===== config.mk =====
export PLATFORM = asap7
export DESIGN_NAME = run_pulse_tx
export DESIGN_NICKNAME = d
export VERILOG_FILES = /design/src/rtl/run_pulse_tx.sv
export SDC_FILE = /design/constraint.sdc
export NUM_CORES = 1
export LEC_CHECK = 0
export ABC_CLOCK_PERIOD_IN_PS = 160
export BUFFER_PORTS_ARGS = -buffer_cell BUFx4_ASAP7_75t_R
export CAP_MARGIN = 15
export CORE_MARGIN = 0.75
export CORE_UTILIZATION = 41
export CORNER = BC
export CTS_CLUSTER_DIAMETER = 30
export DETAILED_ROUTE_END_ITERATION = 6
export SYNTH_ARGS = -nofsm -noshare
export SYNTH_HDL_FRONTEND = slang
export SYNTH_SLANG_ARGS = --single-unit

===== constraint.sdc =====
# times in ps, capacitances in fF
create_clock -name clk_i -period 160 [get_ports clk_i]
set_input_delay 0 -clock clk_i [delete_from_list [all_inputs] [get_ports clk_i]]
set_output_delay 0 -clock clk_i [all_outputs]
set_load 2 [all_outputs]

===== src/rtl/run_pulse_tx.sv =====
// run_pulse_tx: serial run-length transmitter.
// An accepted length N is sent as N consecutive '1' cycles on out_o, followed by
// GAP_CYCLES '0' cycles. One holding register lets the next train start right
// after the current gap, so no idle cycles appear between trains.
// Ports:
//   clk_i    - clock, rising edge
//   reset_i  - asynchronous active-high reset
//   len_i    - run length, sampled when valid_i && ready_o
//   valid_i  - len_i valid
//   ready_o  - hold register empty; a value can be accepted this cycle
//   out_o    - registered serial pulse line
//   busy_o   - a train (run or gap) is in progress
//   done_o   - high during the final gap cycle of each train
module run_pulse_tx #(
  parameter int unsigned LEN_W      = 3,
  parameter int unsigned GAP_CYCLES = 2
) (
  input  logic             clk_i,
  input  logic             reset_i,
  input  logic [LEN_W-1:0] len_i,
  input  logic             valid_i,
  output logic             ready_o,
  output logic             out_o,
  output logic             busy_o,
  output logic             done_o
);

  localparam int unsigned GAP_W = $clog2(GAP_CYCLES + 1);

  typedef enum logic [1:0] {
    S_IDLE = 2'd0,
    S_RUN  = 2'd1,
    S_GAP  = 2'd2
  } state_e;

  state_e             state_q, state_d;
  logic [LEN_W-1:0]   run_cnt_q, run_cnt_d;
  logic [GAP_W-1:0]   gap_cnt_q, gap_cnt_d;
  logic [LEN_W-1:0]   hold_q, hold_d;
  logic               hold_full_q, hold_full_d;
  logic               out_q, out_d;
  logic               done_q, done_d;
  logic               busy_q, busy_d;

  logic               accept;
  logic               load_en;
  logic [LEN_W-1:0]   load_len;

  // ready depends only on the hold flag, never on valid_i
  assign accept  = valid_i && !hold_full_q;
  assign ready_o = !hold_full_q;
  assign out_o   = out_q;
  assign busy_o  = busy_q;
  assign done_o  = done_q;

  // State and datapath registers
  always_ff @(posedge clk_i or posedge reset_i) begin
    if (reset_i) begin
      state_q     <= S_IDLE;
      run_cnt_q   <= '0;
      gap_cnt_q   <= '0;
      hold_q      <= '0;
      hold_full_q <= 1'b0;
      out_q       <= 1'b0;
      done_q      <= 1'b0;
      busy_q      <= 1'b0;
    end else begin
      state_q     <= state_d;
      run_cnt_q   <= run_cnt_d;
      gap_cnt_q   <= gap_cnt_d;
      hold_q      <= hold_d;
      hold_full_q <= hold_full_d;
      out_q       <= out_d;
      done_q      <= done_d;
      busy_q      <= busy_d;
    end
  end

  // Next-state, counter and hold-register logic
  always_comb begin
    state_d     = state_q;
    run_cnt_d   = run_cnt_q;
    gap_cnt_d   = gap_cnt_q;
    hold_d      = hold_q;
    hold_full_d = hold_full_q;
    load_en     = 1'b0;
    load_len    = '0;

    case (state_q)
      S_IDLE: begin
        if (accept) begin
          load_en  = 1'b1;
          load_len = len_i;
        end
      end

      S_RUN: begin
        if (accept) begin
          hold_d      = len_i;
          hold_full_d = 1'b1;
        end
        // run_cnt_q counts the '1' cycles still to send, including the current one
        if (run_cnt_q == LEN_W'(1)) begin
          state_d   = S_GAP;
          gap_cnt_d = GAP_W'(GAP_CYCLES);
        end else begin
          run_cnt_d = run_cnt_q - LEN_W'(1);
        end
      end

      S_GAP: begin
        if (gap_cnt_q == GAP_W'(1)) begin
          // End of gap: start the held train, else pass a fresh value straight through
          if (hold_full_q) begin
            load_en     = 1'b1;
            load_len    = hold_q;
            hold_full_d = 1'b0;
            if (accept) begin
              hold_d      = len_i;
              hold_full_d = 1'b1;
            end
          end else if (accept) begin
            load_en  = 1'b1;
            load_len = len_i;
          end else begin
            state_d = S_IDLE;
          end
        end else begin
          gap_cnt_d = gap_cnt_q - GAP_W'(1);
          if (accept) begin
            hold_d      = len_i;
            hold_full_d = 1'b1;
          end
        end
      end

      default: begin
        state_d = S_IDLE;
      end
    endcase

    // Starting a train: zero-length trains go straight to the gap
    if (load_en) begin
      if (load_len != '0) begin
        state_d   = S_RUN;
        run_cnt_d = load_len;
      end else begin
        state_d   = S_GAP;
        gap_cnt_d = GAP_W'(GAP_CYCLES);
      end
    end
  end

  // Registered outputs follow the next state so they line up with it
  always_comb begin
    out_d  = 1'b0;
    done_d = 1'b0;
    busy_d = 1'b0;
    out_d  = (state_d == S_RUN);
    done_d = (state_d == S_GAP) && (gap_cnt_d == GAP_W'(1));
    busy_d = (state_d != S_IDLE);
  end

endmodule


Yosys cells after proc, flatten, opt, wreduce, memory -nomap -nowiden
Index checks and enable logic that the tools add are counted.

Flip-flop bits (word level): 14. Bits of input ports: 6. Output and inout bits: 4. Word-level logic and storage cells: 58.

$add $sub $neg: 2. Equal/unequal tests: 8. Mux-type cells: 32. Reduce and logical (&&, ||, !) cells: 8.

Operators with widths (number): $mux 3 (10); $mux 2 (10); $pmux 3 s2 (2); $eq 2x1->1 const B (4); $mux 1 (6); $pmux 2 s3 (1); $eq 2x2->1 const B (2); $pmux 1 s2 (2); $pmux 2 s2 (1); $reduce_bool 2->1 (2); $eq 3x1->1 const B (1); $ne 3x3->1 const B (1); $reduce_bool 3->1 (1); $sub 3x1->3 const B (1); $logic_and 1x1->1 (2); $logic_not 2->1 (1); $reduce_and 2->1 (1); $sub 2x1->2 const B (1); $logic_not 1->1 (1).

Logic depth before layout (Yosys ltp)
Gate-level depths: netlist (run 1).

Depth after elaboration: 11. Depth in mapped cells: 6. Mapped depth without buffers: 5.

Worst setup path after synthesis (run 1)
No wires, ideal clock.

Kind: register to register. Start: register hold_full_q. End: register run_cnt_q[0]. Library setup time: 14.8 ps. Arrival: 169.2 ps. Path slack: -24.0 ps. Stages on the path, launching flop included: 7. Path buffers: 1. Period minus slack after synthesis: 184.0 ps. Cells stage by stage: DFFASRHQNx1 > BUFx6f > NAND2x1 > NOR2x1 > AOI211x1 > AND2x2 > AO221x2.

Word-level cells in the longest chain between the ends: 9. Elaborated cells between the ends (all ways): 13. Those cells by class: 10 x mux; 3 x reduce/logical.

RTL lines: start, declared (RTL line 40) `logic hold_full_q, hold_full_d;`; start signal, assigned (RTL line 72) `hold_full_q <= hold_full_d;`; $logic_not 1->1 (RTL line 50) `assign accept = valid_i && !hold_full_q;`; $logic_and 1x1->1 (RTL line 50); $mux 3 (RTL line 91, 122); $mux 3 (RTL line 114) `if (hold_full_q) begin`; $mux 3 (RTL line 112) `if (gap_cnt_q == GAP_W'(1)) begin`; $pmux 3 s2 (RTL line 89) `case (state_q)`; $reduce_bool 3->1 (RTL line 144) `if (load_len != '0) begin`; $mux 3 (RTL line 144); $mux 3 (*) (RTL line 143) `if (load_en) begin`; via run_cnt_d[0] (RTL line 37) `logic [LEN_W-1:0] run_cnt_q, run_cnt_d;`; end signal, assigned (RTL line 69) `run_cnt_q <= run_cnt_d;`; end, declared (RTL line 37).

The timed path passes the listed nets; every way through them passes the cells marked *. A chain may end at the register's enable or synchronous reset.

Worst setup path after layout (run 1)
Start: register state_q[1]. End: register run_cnt_q[0].

Word-level cells in the longest chain between the ends: 5. Elaborated cells between the ends (all ways): 9. Those cells by class: 2 x eq/ne; 5 x mux; 2 x reduce/logical.

RTL lines: start, declared (RTL line 36) `state_e state_q, state_d;`; start signal, assigned (RTL line 68) `state_q <= state_d;`; $eq 2x2->1 / $logic_not 2->1 (equally long branches) (RTL line 89); $pmux 3 s2 (RTL line 89); $reduce_bool 3->1 (RTL line 144); $mux 3 (RTL line 144); $mux 3 (*) (RTL line 143); via run_cnt_d[0] (RTL line 37).

Marked as above.

==> results of run 1 <==
## worst max-delay path, cell delays in order, from the launching register on
cell,delay (ps)
DFFASRHQNx1,51
BUFx3,21
OR4x1,27
OA33x2,31
AND2x2,18
AO221x2,23
## worst max-delay path by stage
stage,startpoint,endpoint,cells past startpoint
6_report,state_q[1],run_cnt_q[0],5
4_1_cts,state_q[1],run_cnt_q[0],5
5_1_grt,state_q[1],state_q[0],6
3_5_place_dp,state_q[1],run_cnt_q[0],5
3_3_place_gp,hold_full_q,gap_cnt_q[1],6
2_1_floorplan,state_q[0],run_cnt_q[0],5
## registers in the layout, summed over array words and instances (netlist names)
name         count
gap_cnt_q        2
run_cnt_q        3
hold_q           3
state_q          2
done_o           1
busy_o           1
hold_full_q      1
## metal layers
metal / vias up / track usage [%] / wire length, um
M4: 10 / 1.51 / 13
M2: 559 / 14.3 / 96
M6: 0 / 0 / 0
M5: 0 / 2.96 / 7
M3: 41 / 14.2 / 133
M1: 400 / - / -
M7: - / 0 / 0
## repair_timing
item                                    in CTS  in global routing
hold buffers                                 3                  0
endpoints found under the hold margin       15                  0
gates resized for setup                      3                  2
gates cloned                                 0                  0
endpoints found under the setup margin       6                 10
pin swaps                                    7                  4
setup buffers                                1                  1
## power by group
part	total, W	internal, W	switching [W]
sequential	0.000271	0.000214	0.0000564
clock	0.0000756	0.0000333	0.0000423
combinational	0.000599	0.000332	0.000267
## kinds of logic after synthesis
logic type,after synthesis,share of synthesized area [%]
XOR/XNOR,3,3.79
other,1,0.344
flip-flops,13,38.8
AND/OR/NAND/NOR,45,34.2
buffers and inverters,14,5.74
AO/OA/AOI/OAI,18,17.1
## placed cells by master (no fill, tap or decap), types with 2 or more instances in the layout
cell | synthesis | routed
NAND2x2 | 0 | 2
AND3x1 | 6 | 4
OR2x2 | 2 | 2
BUFx4 | 0 | 9
AO21x1 | 3 | 3
OA21x2 | 4 | 4
OA211x2 | 3 | 3
BUFx3 | 0 | 12
AND2x2 | 8 | 8
XNOR2x2 | 2 | 2
OR4x1 | 5 | 5
BUFx6f | 1 | 2
AND3x2 | 0 | 2
NAND2x1 | 7 | 5
DFFASRHQNx1 | 13 | 13
INVx1 | 12 | 11
TIEHIx1 | 1 | 13
BUFx2 | 0 | 7
NOR2x1 | 6 | 5
OR3x1 | 6 | 6
AOI211x1 | 2 | 2
## cell type report
type	count	share of cell area, %
multi-input combinational	66	41.8
sequential	13	28.5
timing repair buffer	26	14.3
tap	40	6.75
inverter	13	3.63
tie	13	3.29
clock buffer	4	1.69
## through the flow
stage	hold slack, ps	worst slack, ps	cells
3_3_place_gp	24.5	-12.4	166
4_1_cts	2.16	-14.2	174
6_report	1.12	-14.2	175
3_5_place_dp	25.3	-14.3	166
5_1_grt	1.67	-19.1	175
2_1_floorplan	2.55	-17.4	106
==> tab_implementation.tex, run 1 <==
\begin{tabular}{lr}
\hline
Metric & Value \\
\hline
\multicolumn{2}{l}{\textbf{Timing}} \\
\quad Max transition margin & 74.6\% \\
\quad Worst Max-Slew Pin Slew & 81.4 ps \\
\quad Setup violation total in the final timing report & 8 \\
\quad Maximum frequency from static timing analysis & 5.74 GHz \\
\quad Setup repair after global routing missed its margin & true \\
\quad Count of endpoints failing hold in the final timing report & 0 \\
\quad Least setup slack across all paths after layout & -14.2 ps \\
\quad Final worst path period need & 174 ps \\
\quad Clock Skew & 1.91 ps \\
\quad Share of the clock period used by the worst path after layout & 109\% \\
\quad Number of max-slew violations in the final report & 0 \\
\quad Sum of negative setup slack & -65.0 ps \\
\multicolumn{2}{l}{\textbf{Place}} \\
\quad Post-Place Cell Area & 16.5 um2 \\
\quad Port-buffer cells & 9 \\
\quad DP Wirelength & 199 um \\
\quad Final estimated routing congestion in global placement & 0.478 \\
\multicolumn{2}{l}{\textbf{Worst setup path}} \\
\quad Register-to-Register Setup Slack & -14 ps \\
\quad Worst-path maximum fanout & 4 \\
\quad Sort of element at the start of the critical path & register \\
\quad Worst setup EP type & register \\
\quad R2R Path Start & state\_q[1] \\
\quad Worst R2R End & run\_cnt\_q[0] \\
\quad Number of cells on the worst reg-to-reg path & 5 \\
\quad Start-to-end type of the worst setup path & register to register \\
\quad CP arrival & 203 ps \\
\quad Data required time of the worst path & 189 ps \\
\multicolumn{2}{l}{\textbf{Logic synthesis}} \\
\quad Most area-hungry cell type in the Yosys netlist & DFFASRHQNx1 \\
\quad Top post-synthesis cells by area & DFFASRHQNx1 (39\%), AND2x2 (5.5\%), NAND2x1 (4.8\%) \\
\quad Area share of the largest cell type after synthesis & 38.8\% \\
\quad Synth unique cells & 28 \\
\quad Syn Area/Cell & 0.135 um2 \\
\quad Leading post-synthesis cells by instance count & DFFASRHQNx1 (13), INVx1 (12), AND2x2 (8) \\
\quad Synth Warn \# & 1 \\
\quad Main flop type after synthesis & DFFASRHQNx1 \\
\quad Number of synthesized register bits & 13 \\
\quad Most frequent cell after synthesis & DFFASRHQNx1 \\
\quad Part of the Yosys area used for sequential elements & 38.8\% \\
\quad Ys async rst share & 100\% \\
\quad Number of cells produced by synthesis & 94 \\
\quad Post-Syn Area & 12.7 um2 \\
\multicolumn{2}{l}{\textbf{Clock tree}} \\
\quad Number of CTS-inserted buffers & 3 \\
\quad Deepest level of the CTS H-tree & 1 \\
\quad Clk root buf & BUFx2 \\
\quad Clock sink count & 13 \\
\quad CTS tree & done \\
\quad Longest Clk Path Bufs & 2 \\
\quad Clock-pin slew on the worst setup and hold paths & 19 ps \\
\quad Clock insertion delay at the later pin of the skew report & 31 ps \\
\multicolumn{2}{l}{\textbf{Global route}} \\
\quad Total routing resource utilization after global routing & 6.74\% \\
\quad First-pass GRT wire length & 421 um \\
\quad Leftover overflow at the end of global routing & 0 \\
\quad Pin count of the biggest net entering global routing & 14 \\
\quad Vias in the first global route & 986 \\
\multicolumn{2}{l}{\textbf{Final layout}} \\
\quad Inserted Diodes & 0 \\
\quad Total number of nets in the final design & 142 \\
\quad Share of final-layout standard cells stronger than drive strength 1 & 45.2\% \\
\quad Sequential cell area & 4.93 um2 \\
\quad Fin util & 58.1\% \\
\quad Filler cells & 175 \\
\quad Fin area & 17.3 um2 \\
\quad Area taken by multi-input logic gates & 7.22 um2 \\
\quad Layout overhead on the synthesized area & 36.1\% \\
\multicolumn{2}{l}{\textbf{Min path}} \\
\quad Path category of the worst min-delay check & input port to asynchronous set/reset pin \\
\multicolumn{2}{l}{\textbf{Power}} \\
\quad Overall power after layout & 0.000946 W \\
\quad Worst vdd ir & 20100 uV \\
\quad Total power density per cell area & 54700 nW/um2 \\
\quad Static Leakage & 9.50 nW \\
\multicolumn{2}{l}{\textbf{Detailed routing}} \\
\quad First-pass DRT Iterations & 3 \\
\quad Initial DRC Count & 22 \\
\quad DRC & 0 \\
\quad Count of antenna-violating nets left after detailed routing & 0 \\
\quad Number of vias after detailed routing & 1010 \\
\quad Sum of routed wire length over all layers & 251 um \\
\quad Routed length per placed instance & 1.43 um \\
\quad Vias per inst & 5.77 \\
\multicolumn{2}{l}{\textbf{Floorplanning}} \\
\quad Placeable core area & 29.7 um2 \\
\quad Vertical die dimension & 7.07 um \\
\quad Top Ports & 10 \\
\quad Die area & 49.9 um2 \\
\quad Initial cell density of the core & 42.7\% \\
\quad Rows & 20 \\
\quad Horizontal die dimension & 7.07 um \\
\multicolumn{2}{l}{\textbf{Outcome}} \\
\quad Status & finished, violations left \\
\quad Violations in the final reports & setup timing \\
\multicolumn{2}{l}{\textbf{Flow run}} \\
\quad Reported max-cap violation count & 0 \\
\hline
\end{tabular}
Power figures use the tool's default switching activity.
==> run 2, diff against run 1 <==
--- a/config.mk
+++ b/config.mk
@@ -8,7 +8,6 @@
 export ABC_CLOCK_PERIOD_IN_PS = 160
 export BUFFER_PORTS_ARGS = -buffer_cell BUFx4_ASAP7_75t_R
 export CAP_MARGIN = 15
-export CORE_MARGIN = 0.75
 export CORE_UTILIZATION = 41
 export CORNER = BC
 export CTS_CLUSTER_DIAMETER = 30
==> tab_implementation.tex, run 2 (synthesis gave the netlist of run 1 again) <==
\begin{tabular}{lr}
\hline
Metric & Value \\
\hline
\multicolumn{2}{l}{\textbf{Timing}} \\
\quad Share of the clock period used by the worst path after layout & 109\% (+0.50 points) \\
\quad Setup repair after global routing missed its margin & true \\
\quad Setup violation total in the final timing report & 6 (-2) \\
\quad Post-Route Hold Slack & 1.10 ps (-0.0204 ps) \\
\quad Sum of negative setup slack & -72.9 ps (-7.92 ps) \\
\quad Worst Max-Slew Pin Slew & 78.6 ps (-2.85 ps) \\
\quad Final worst path period need & 175 ps (+0.803 ps) \\
\quad Count of endpoints failing hold in the final timing report & 0 (unchanged) \\
\quad Maximum frequency from static timing analysis & 5.71 GHz (-0.46\%) \\
\quad Number of max-slew violations in the final report & 0 (unchanged) \\
\quad Max transition margin & 75.4\% (+0.89 points) \\
\quad Clock Skew & 1.82 ps (-0.0976 ps) \\
\quad Least setup slack across all paths after layout & -15.0 ps (-0.803 ps) \\
\multicolumn{2}{l}{\textbf{Global route}} \\
\quad Leftover overflow at the end of global routing & 0 (unchanged) \\
\quad Vias in the first global route & 960 (-2.6\%) \\
\quad Total routing resource utilization after global routing & 5.53\% (-1.2 points) \\
\quad First-pass GRT wire length & 412 um (-2.1\%) \\
\quad Pin count of the biggest net entering global routing & 14 (unchanged) \\
\multicolumn{2}{l}{\textbf{Clock tree}} \\
\quad Deepest level of the CTS H-tree & 1 (unchanged) \\
\quad Clock-pin slew on the worst setup and hold paths & 18 ps (about the same) \\
\quad Clk root buf & BUFx2 \\
\quad Number of CTS-inserted buffers & 3 (unchanged) \\
\quad Clock insertion delay at the later pin of the skew report & 31 ps (about the same) \\
\quad Longest Clk Path Bufs & 2 (unchanged) \\
\quad CTS tree & done \\
\quad Clock sink count & 13 (unchanged) \\
\multicolumn{2}{l}{\textbf{Worst setup path}} \\
\quad Worst setup EP type & register \\
\quad Sort of element at the start of the critical path & register \\
\quad Data required time of the worst path & 189 ps (about the same) \\
\quad Delay contributed by the slowest stage of the critical path & 52 ps (about the same) \\
\quad Start-to-end type of the worst setup path & register to register \\
\quad Master of the slowest instance on the critical path & DFFASRHQNx1 \\
\quad Critical path, cell by cell & BUFx3 > OR4x1 > OA33x2 > AND2x2 > AO221x2 \\
\quad CP arrival & 204 ps (about the same) \\
\quad Number of cells on the worst reg-to-reg path & 5 (unchanged) \\
\quad Worst-path maximum fanout & 5 (+1) \\
\multicolumn{2}{l}{\textbf{Floorplanning}} \\
\quad Initial cell density of the core & 42.7\% (unchanged) \\
\quad Die area & 57.2 um2 (+15\%) \\
\quad Rows & 20 (unchanged) \\
\quad Placeable core area & 29.7 um2 (unchanged) \\
\quad Vertical die dimension & 7.57 um (+7.1\%) \\
\quad Top Ports & 10 (unchanged) \\
\quad Horizontal die dimension & 7.57 um (+7.1\%) \\
\multicolumn{2}{l}{\textbf{Detailed routing}} \\
\quad First-pass DRT Iterations & 4 (+1) \\
\quad Number of vias after detailed routing & 1012 (+0.20\%) \\
\quad Count of antenna-violating nets left after detailed routing & 0 (unchanged) \\
\quad Vias per inst & 5.82 (+0.77\%) \\
\quad Sum of routed wire length over all layers & 250 um (-0.40\%) \\
\quad Initial DRC Count & 54 (+150\%) \\
\quad DRC & 0 (unchanged) \\
\quad Routed length per placed instance & 1.44 um (+0.17\%) \\
\multicolumn{2}{l}{\textbf{Final layout}} \\
\quad Total number of nets in the final design & 141 (-0.70\%) \\
\quad Share of final-layout standard cells stronger than drive strength 1 & 43.3\% (-1.9 points) \\
\quad Fin util & 57.7\% (-0.39 points) \\
\quad Leading registers by flop count & hold\_q: 3 flops, run\_cnt\_q: 3 flops \\
\quad Inserted Diodes & 0 (unchanged) \\
\quad Layout overhead on the synthesized area & 35.1\% \\
\quad Most used cells in the layout excluding fill and tap cells & DFFASRHQNx1 (13), TIEHIx1 (13), INVx1 (11) \\
\quad Fin area & 17.2 um2 (-0.67\%) \\
\multicolumn{2}{l}{\textbf{Min path}} \\
\quad Path category of the worst min-delay check & input port to asynchronous set/reset pin \\
\multicolumn{2}{l}{\textbf{Power}} \\
\quad Overall power after layout & 0.000937 W (-0.92\%) \\
\quad Static Leakage & 9.36 nW (-1.4\%) \\
\quad Total power density per cell area & 54600 nW/um2 (-0.25\%) \\
\quad Worst vdd ir & 22400 uV (+12\%) \\
\multicolumn{2}{l}{\textbf{Outcome}} \\
\quad Violations in the final reports & setup timing \\
\quad Status & finished, violations left \\
\multicolumn{2}{l}{\textbf{Flow run}} \\
\quad Reported max-cap violation count & 0 (unchanged) \\
\multicolumn{2}{l}{\textbf{Place}} \\
\quad Post-Place Cell Area & 16.5 um2 (unchanged) \\
\quad Port-buffer cells & 9 (unchanged) \\
\quad DP Wirelength & 199 um (unchanged) \\
\quad Final estimated routing congestion in global placement & 0.500 (+4.5\%) \\
\hline
\end{tabular}
## run 2: cell type report
class / instances / area (um2)
fillers: 177 / 12.6
multi-input cells: 66 / 7.14
flip-flops and latches: 13 / 4.93
repair buffers: 25 / 2.45
well taps: 40 / 1.17
inverters: 13 / 0.612
tie cells: 13 / 0.569
clock buffers: 4 / 0.292
## run 2: power by group
part / switching (W) / internal [W] / leakage (nW)
sequential: 0.0000553 / 0.000214 / 1.52
combinational: 0.000263 / 0.000330 / 7.66
clock: 0.0000412 / 0.0000333 / 0.174
## run 2: worst paths after layout
check                      startpoint      endpoint  slack, ps
hold / removal                reset_i        busy_o          1
min in group clk_i           len_i[2]  run_cnt_q[2]          4
hold reg to reg             hold_q[2]     hold_q[2]         52
setup reg to reg           state_q[1]  run_cnt_q[0]        -15
setup / recovery           state_q[1]  run_cnt_q[0]        -15
max in group asynchronous     reset_i     hold_q[0]        144
## run 2: worst max-delay path, delay by kind of cell, from the launching register on
kind / cells / cell delay, ps
DFF: 1 / 52
AOI/OAI and AO/OA: 2 / 54
and+or+nand+nor: 2 / 45
buffers and inverters: 1 / 21
## run 2: timing repair
item / in CTS / in global routing
setup buffers: 1 / 0
hold endpoints to repair: 15 / 0
endpoints found under the setup margin: 6 / 10
resized for setup: 2 / 0
pin swaps: 6 / 7
hold buffers: 3 / 0
## run 2: routing by layer
layer  vias to the layer above  wire length (um)  track usage (%)
M7                           -                 0                0
M6                           0                 0                0
M5                           0                 7             2.11
M4                          13                17             1.64
M3                          59               133             11.6
M2                         542                92             11.7
M1                         398                 -                -
## run 2: stage by stage
step                      setup slack, ps  cells
after floorplan                     -17.4    106
after global placement              -12.3    166
after detailed placement            -14.6    166
after CTS                           -14.4    174
after global routing                -18.9    174
final                               -15.0    174
==> run 3, diff against run 2 <==
--- a/config.mk
+++ b/config.mk
@@ -5,6 +5,7 @@
 export SDC_FILE = /design/constraint.sdc
 export NUM_CORES = 1
 export LEC_CHECK = 0
+export ABC_AREA = 1
 export ABC_CLOCK_PERIOD_IN_PS = 160
 export BUFFER_PORTS_ARGS = -buffer_cell BUFx4_ASAP7_75t_R
 export CAP_MARGIN = 15
==> tab_implementation.tex, run 3 <==
\begin{tabular}{lr}
\hline
Metric & Value \\
\hline
\multicolumn{2}{l}{\textbf{Place}} \\
\quad Final estimated routing congestion in global placement & 0.470 (-5.9\%) \\
\quad Port-buffer cells & 9 (unchanged) \\
\quad DP Wirelength & 153 um (-23\%) \\
\quad Placement-stage worst setup slack & -13.4 ps (+1.22 ps) \\
\multicolumn{2}{l}{\textbf{Timing}} \\
\quad Setup violation total in the final timing report & 11 (+5) \\
\quad Final worst path period need & 173 ps (-2.37 ps) \\
\quad Clock Skew & 2.13 ps (+0.316 ps) \\
\quad Least setup slack across all paths after layout & -12.7 ps (+2.37 ps) \\
\quad Max transition margin & 74.1\% (-1.4 points) \\
\quad Count of endpoints failing hold in the final timing report & 0 (unchanged) \\
\quad Number of max-slew violations in the final report & 0 (unchanged) \\
\quad Worst Max-Slew Pin Slew & 82.9 ps (+4.36 ps) \\
\quad Maximum frequency from static timing analysis & 5.79 GHz (+1.4\%) \\
\quad Setup repair after global routing missed its margin & true \\
\quad Sum of negative setup slack & -91.0 ps (-18.1 ps) \\
\quad Share of the clock period used by the worst path after layout & 108\% (-1.5 points) \\
\multicolumn{2}{l}{\textbf{Detailed routing}} \\
\quad Sum of routed wire length over all layers & 190 um (-24\%) \\
\quad First-pass DRT Iterations & 3 (-1) \\
\quad Initial DRC Count & 9 (-83\%) \\
\quad DRC & 0 (unchanged) \\
\quad Vias per inst & 4.83 (-17\%) \\
\quad Number of vias after detailed routing & 826 (-18\%) \\
\quad Routed length per placed instance & 1.11 um (-23\%) \\
\quad Count of antenna-violating nets left after detailed routing & 0 (unchanged) \\
\multicolumn{2}{l}{\textbf{Clock tree}} \\
\quad CTS tree & done \\
\quad Longest Clk Path Bufs & 2 (unchanged) \\
\quad Clock-pin slew on the worst setup and hold paths & 18 ps (about the same) \\
\quad Deepest level of the CTS H-tree & 1 (unchanged) \\
\quad Clock sink count & 13 (unchanged) \\
\quad Clk root buf & BUFx2 \\
\quad Number of CTS-inserted buffers & 3 (unchanged) \\
\quad Clock insertion delay at the later pin of the skew report & 31 ps (about the same) \\
\multicolumn{2}{l}{\textbf{Logic synthesis}} \\
\quad Top post-synthesis cells by area & DFFASRHQNx1 (41\%), AO21x1 (7.3\%), AOI21x1 (6.8\%) \\
\quad Synth unique cells & 22 (-21\%) \\
\quad Post-Syn Area & 12.0 um2 (-5.3\%) \\
\quad Synth Warn \# & 1 (unchanged) \\
\quad Area share of the largest cell type after synthesis & 41.0\% (+2.2 points) \\
\quad Most area-hungry cell type in the Yosys netlist & DFFASRHQNx1 \\
\quad Syn Area/Cell & 0.134 um2 (-1.1\%) \\
\quad Part of the Yosys area used for sequential elements & 41.0\% (+2.2 points) \\
\quad Ys async rst share & 100\% (unchanged) \\
\quad Number of cells produced by synthesis & 90 (-4.3\%) \\
\quad Most frequent cell after synthesis & INVx1 \\
\quad Leading post-synthesis cells by instance count & INVx1 (14), DFFASRHQNx1 (13), AO21x1 (10) \\
\quad Number of synthesized register bits & 13 (unchanged) \\
\quad Main flop type after synthesis & DFFASRHQNx1 \\
\multicolumn{2}{l}{\textbf{Final layout}} \\
\quad Fin util & 59.6\% (+2.0 points) \\
\quad Leading registers by flop count & hold\_q: 3 flops, run\_cnt\_q: 3 flops \\
\quad Total number of nets in the final design & 140 (-0.71\%) \\
\quad Inserted Diodes & 0 (unchanged) \\
\quad Share of final-layout standard cells stronger than drive strength 1 & 41.4\% (-1.9 points) \\
\quad Layout overhead on the synthesized area & 36.0\% \\
\quad Most used cells in the layout excluding fill and tap cells & INVx1 (13), DFFASRHQNx1 (13), TIEHIx1 (13) \\
\multicolumn{2}{l}{\textbf{Worst setup path}} \\
\quad CP arrival & 192 ps (-12 ps) \\
\quad Crit-path most repeated cell & NAND2x1 \\
\quad Number of cells on the worst reg-to-reg path & 7 (+2) \\
\quad R2R Path Start & state\_q[0] \\
\quad Delay contributed by the slowest stage of the critical path & 56 ps (+4 ps) \\
\quad Critical path, cell by cell & NAND2x1 > NOR2x2 > NAND2x1 > OAI21x1 > NOR3x2 > AOI21x1 > NAND2x2 \\
\quad Data required time of the worst path & 180 ps (-9 ps) \\
\quad Worst-path maximum fanout & 7 (+2) \\
\quad Master of the slowest instance on the critical path & DFFASRHQNx1 \\
\quad Buf+Inv Stages, Crit Path & 0 (-1) \\
\quad Register-to-Register Setup Slack & -13 ps (+2 ps) \\
\quad Sort of element at the start of the critical path & register \\
\quad Worst setup EP type & register \\
\quad Start-to-end type of the worst setup path & register to register \\
\quad Worst R2R End & busy\_o \\
\quad Top delay family on crit path & simple AND/OR/NAND/NOR gates \\
\multicolumn{2}{l}{\textbf{Floorplanning}} \\
\quad Rows & 19 (-5.0\%) \\
\quad Vertical die dimension & 7.42 um (-2.0\%) \\
\quad Horizontal die dimension & 7.42 um (-2.0\%) \\
\quad Top Ports & 10 (unchanged) \\
\quad Initial cell density of the core & 43.9\% (+1.2 points) \\
\quad Die area & 55.0 um2 (-3.9\%) \\
\quad Placeable core area & 27.4 um2 (-7.8\%) \\
\multicolumn{2}{l}{\textbf{Power}} \\
\quad Worst vdd ir & 19500 uV (-13\%) \\
\quad Static Leakage & 8.50 nW (-9.1\%) \\
\quad Total power density per cell area & 52300 nW/um2 (-4.2\%) \\
\quad Overall power after layout & 0.000855 W (-8.7\%) \\
\multicolumn{2}{l}{\textbf{Global route}} \\
\quad Total routing resource utilization after global routing & 4.65\% (-0.88 points) \\
\quad Pin count of the biggest net entering global routing & 14 (unchanged) \\
\quad Vias in the first global route & 846 (-12\%) \\
\quad Leftover overflow at the end of global routing & 0 (unchanged) \\
\quad First-pass GRT wire length & 333 um (-19\%) \\
\multicolumn{2}{l}{\textbf{Outcome}} \\
\quad Status & finished, violations left \\
\quad Violations in the final reports & setup timing \\
\multicolumn{2}{l}{\textbf{Flow run}} \\
\quad Reported max-cap violation count & 0 (unchanged) \\
\multicolumn{2}{l}{\textbf{Min path}} \\
\quad Path category of the worst min-delay check & input port to asynchronous set/reset pin \\
\hline
\end{tabular}
[run 3: cell type report]
| class | count | area [um2] |
|---|---|---|
| fillers | 152 | 11.1 |
| multi-input cells | 55 | 5.98 |
| flip-flops and latches | 13 | 4.93 |
| repair buffers | 28 | 2.48 |
| well taps | 38 | 1.11 |
| inverters | 20 | 1.01 |
| tie cells | 13 | 0.569 |
| clock buffers | 4 | 0.292 |
[run 3: stage by stage]
| stage | hold slack (ps) | std cells | cell area (um2) |
|---|---|---|---|
| 6_report | 2.54 | 171 | 16.4 |
| 5_1_grt | 4.02 | 171 | 16.4 |
| 4_1_cts | 2.07 | 171 | 16.4 |
| 3_5_place_dp | 22.9 | 158 | 15.3 |
| 3_3_place_gp | 23.1 | 158 | 15.3 |
| 2_1_floorplan | 2.55 | 102 | 12.6 |
[run 3: power by group]
part	internal (W)	leakage, nW	switching [W]	total [W]
Combinational	0.000270	6.83	0.000261	0.000531
Sequential	0.000206	1.50	0.0000448	0.000251
Clock	0.0000333	0.174	0.0000408	0.0000740
Total	0.000509	8.50	0.000346	0.000855
[run 3: worst reg2reg max path, delay by kind of cell, from the launching register on]
family	cells	stage delay (ps)
flops	1	56
compound gates	2	31
simple gates	5	74
[run 3: worst max-delay path by stage]
stage               slack (ps)   startpoint     end  depth (start not counted)
floorplan                  -16  hold_full_q  busy_o                          9
global placement           -14  hold_full_q  busy_o                          7
detailed placement         -13  hold_full_q  busy_o                          7
CTS                        -14   state_q[0]  busy_o                          7
global route               -19   state_q[0]  busy_o                          7
finish                     -13   state_q[0]  busy_o                          7
[run 3: logic make-up after synthesis]
family	Yosys count	share of synthesized area (%)
AO/OA/AOI/OAI	25	21.5
XOR/XNOR	2	2.67
buffers and inverters	21	9.45
flip-flops	13	41.0
other	1	0.364
AND/OR/NAND/NOR	28	25.1
[run 3: layer usage]
metal	GRT usage [%]	share of wire [%]	routed length, um	up-vias
M1	-	-	-	350
M2	9.65	41	78	446
M3	9.40	51	96	21
M4	1.30	4.2	8	9
M5	2.44	3.7	7	0
M6	0	0	0	0
M7	0	0	0	-
[run 3: repair_timing]
item | 4_1_cts | 5_1_grt
pin swaps | 8 | 2
setup buffers | 2 | 0
hold endpoints to repair | 16 | 0
hold buffers | 7 | 0
resized for setup | 2 | 0
setup endpoints to repair | 11 | 11
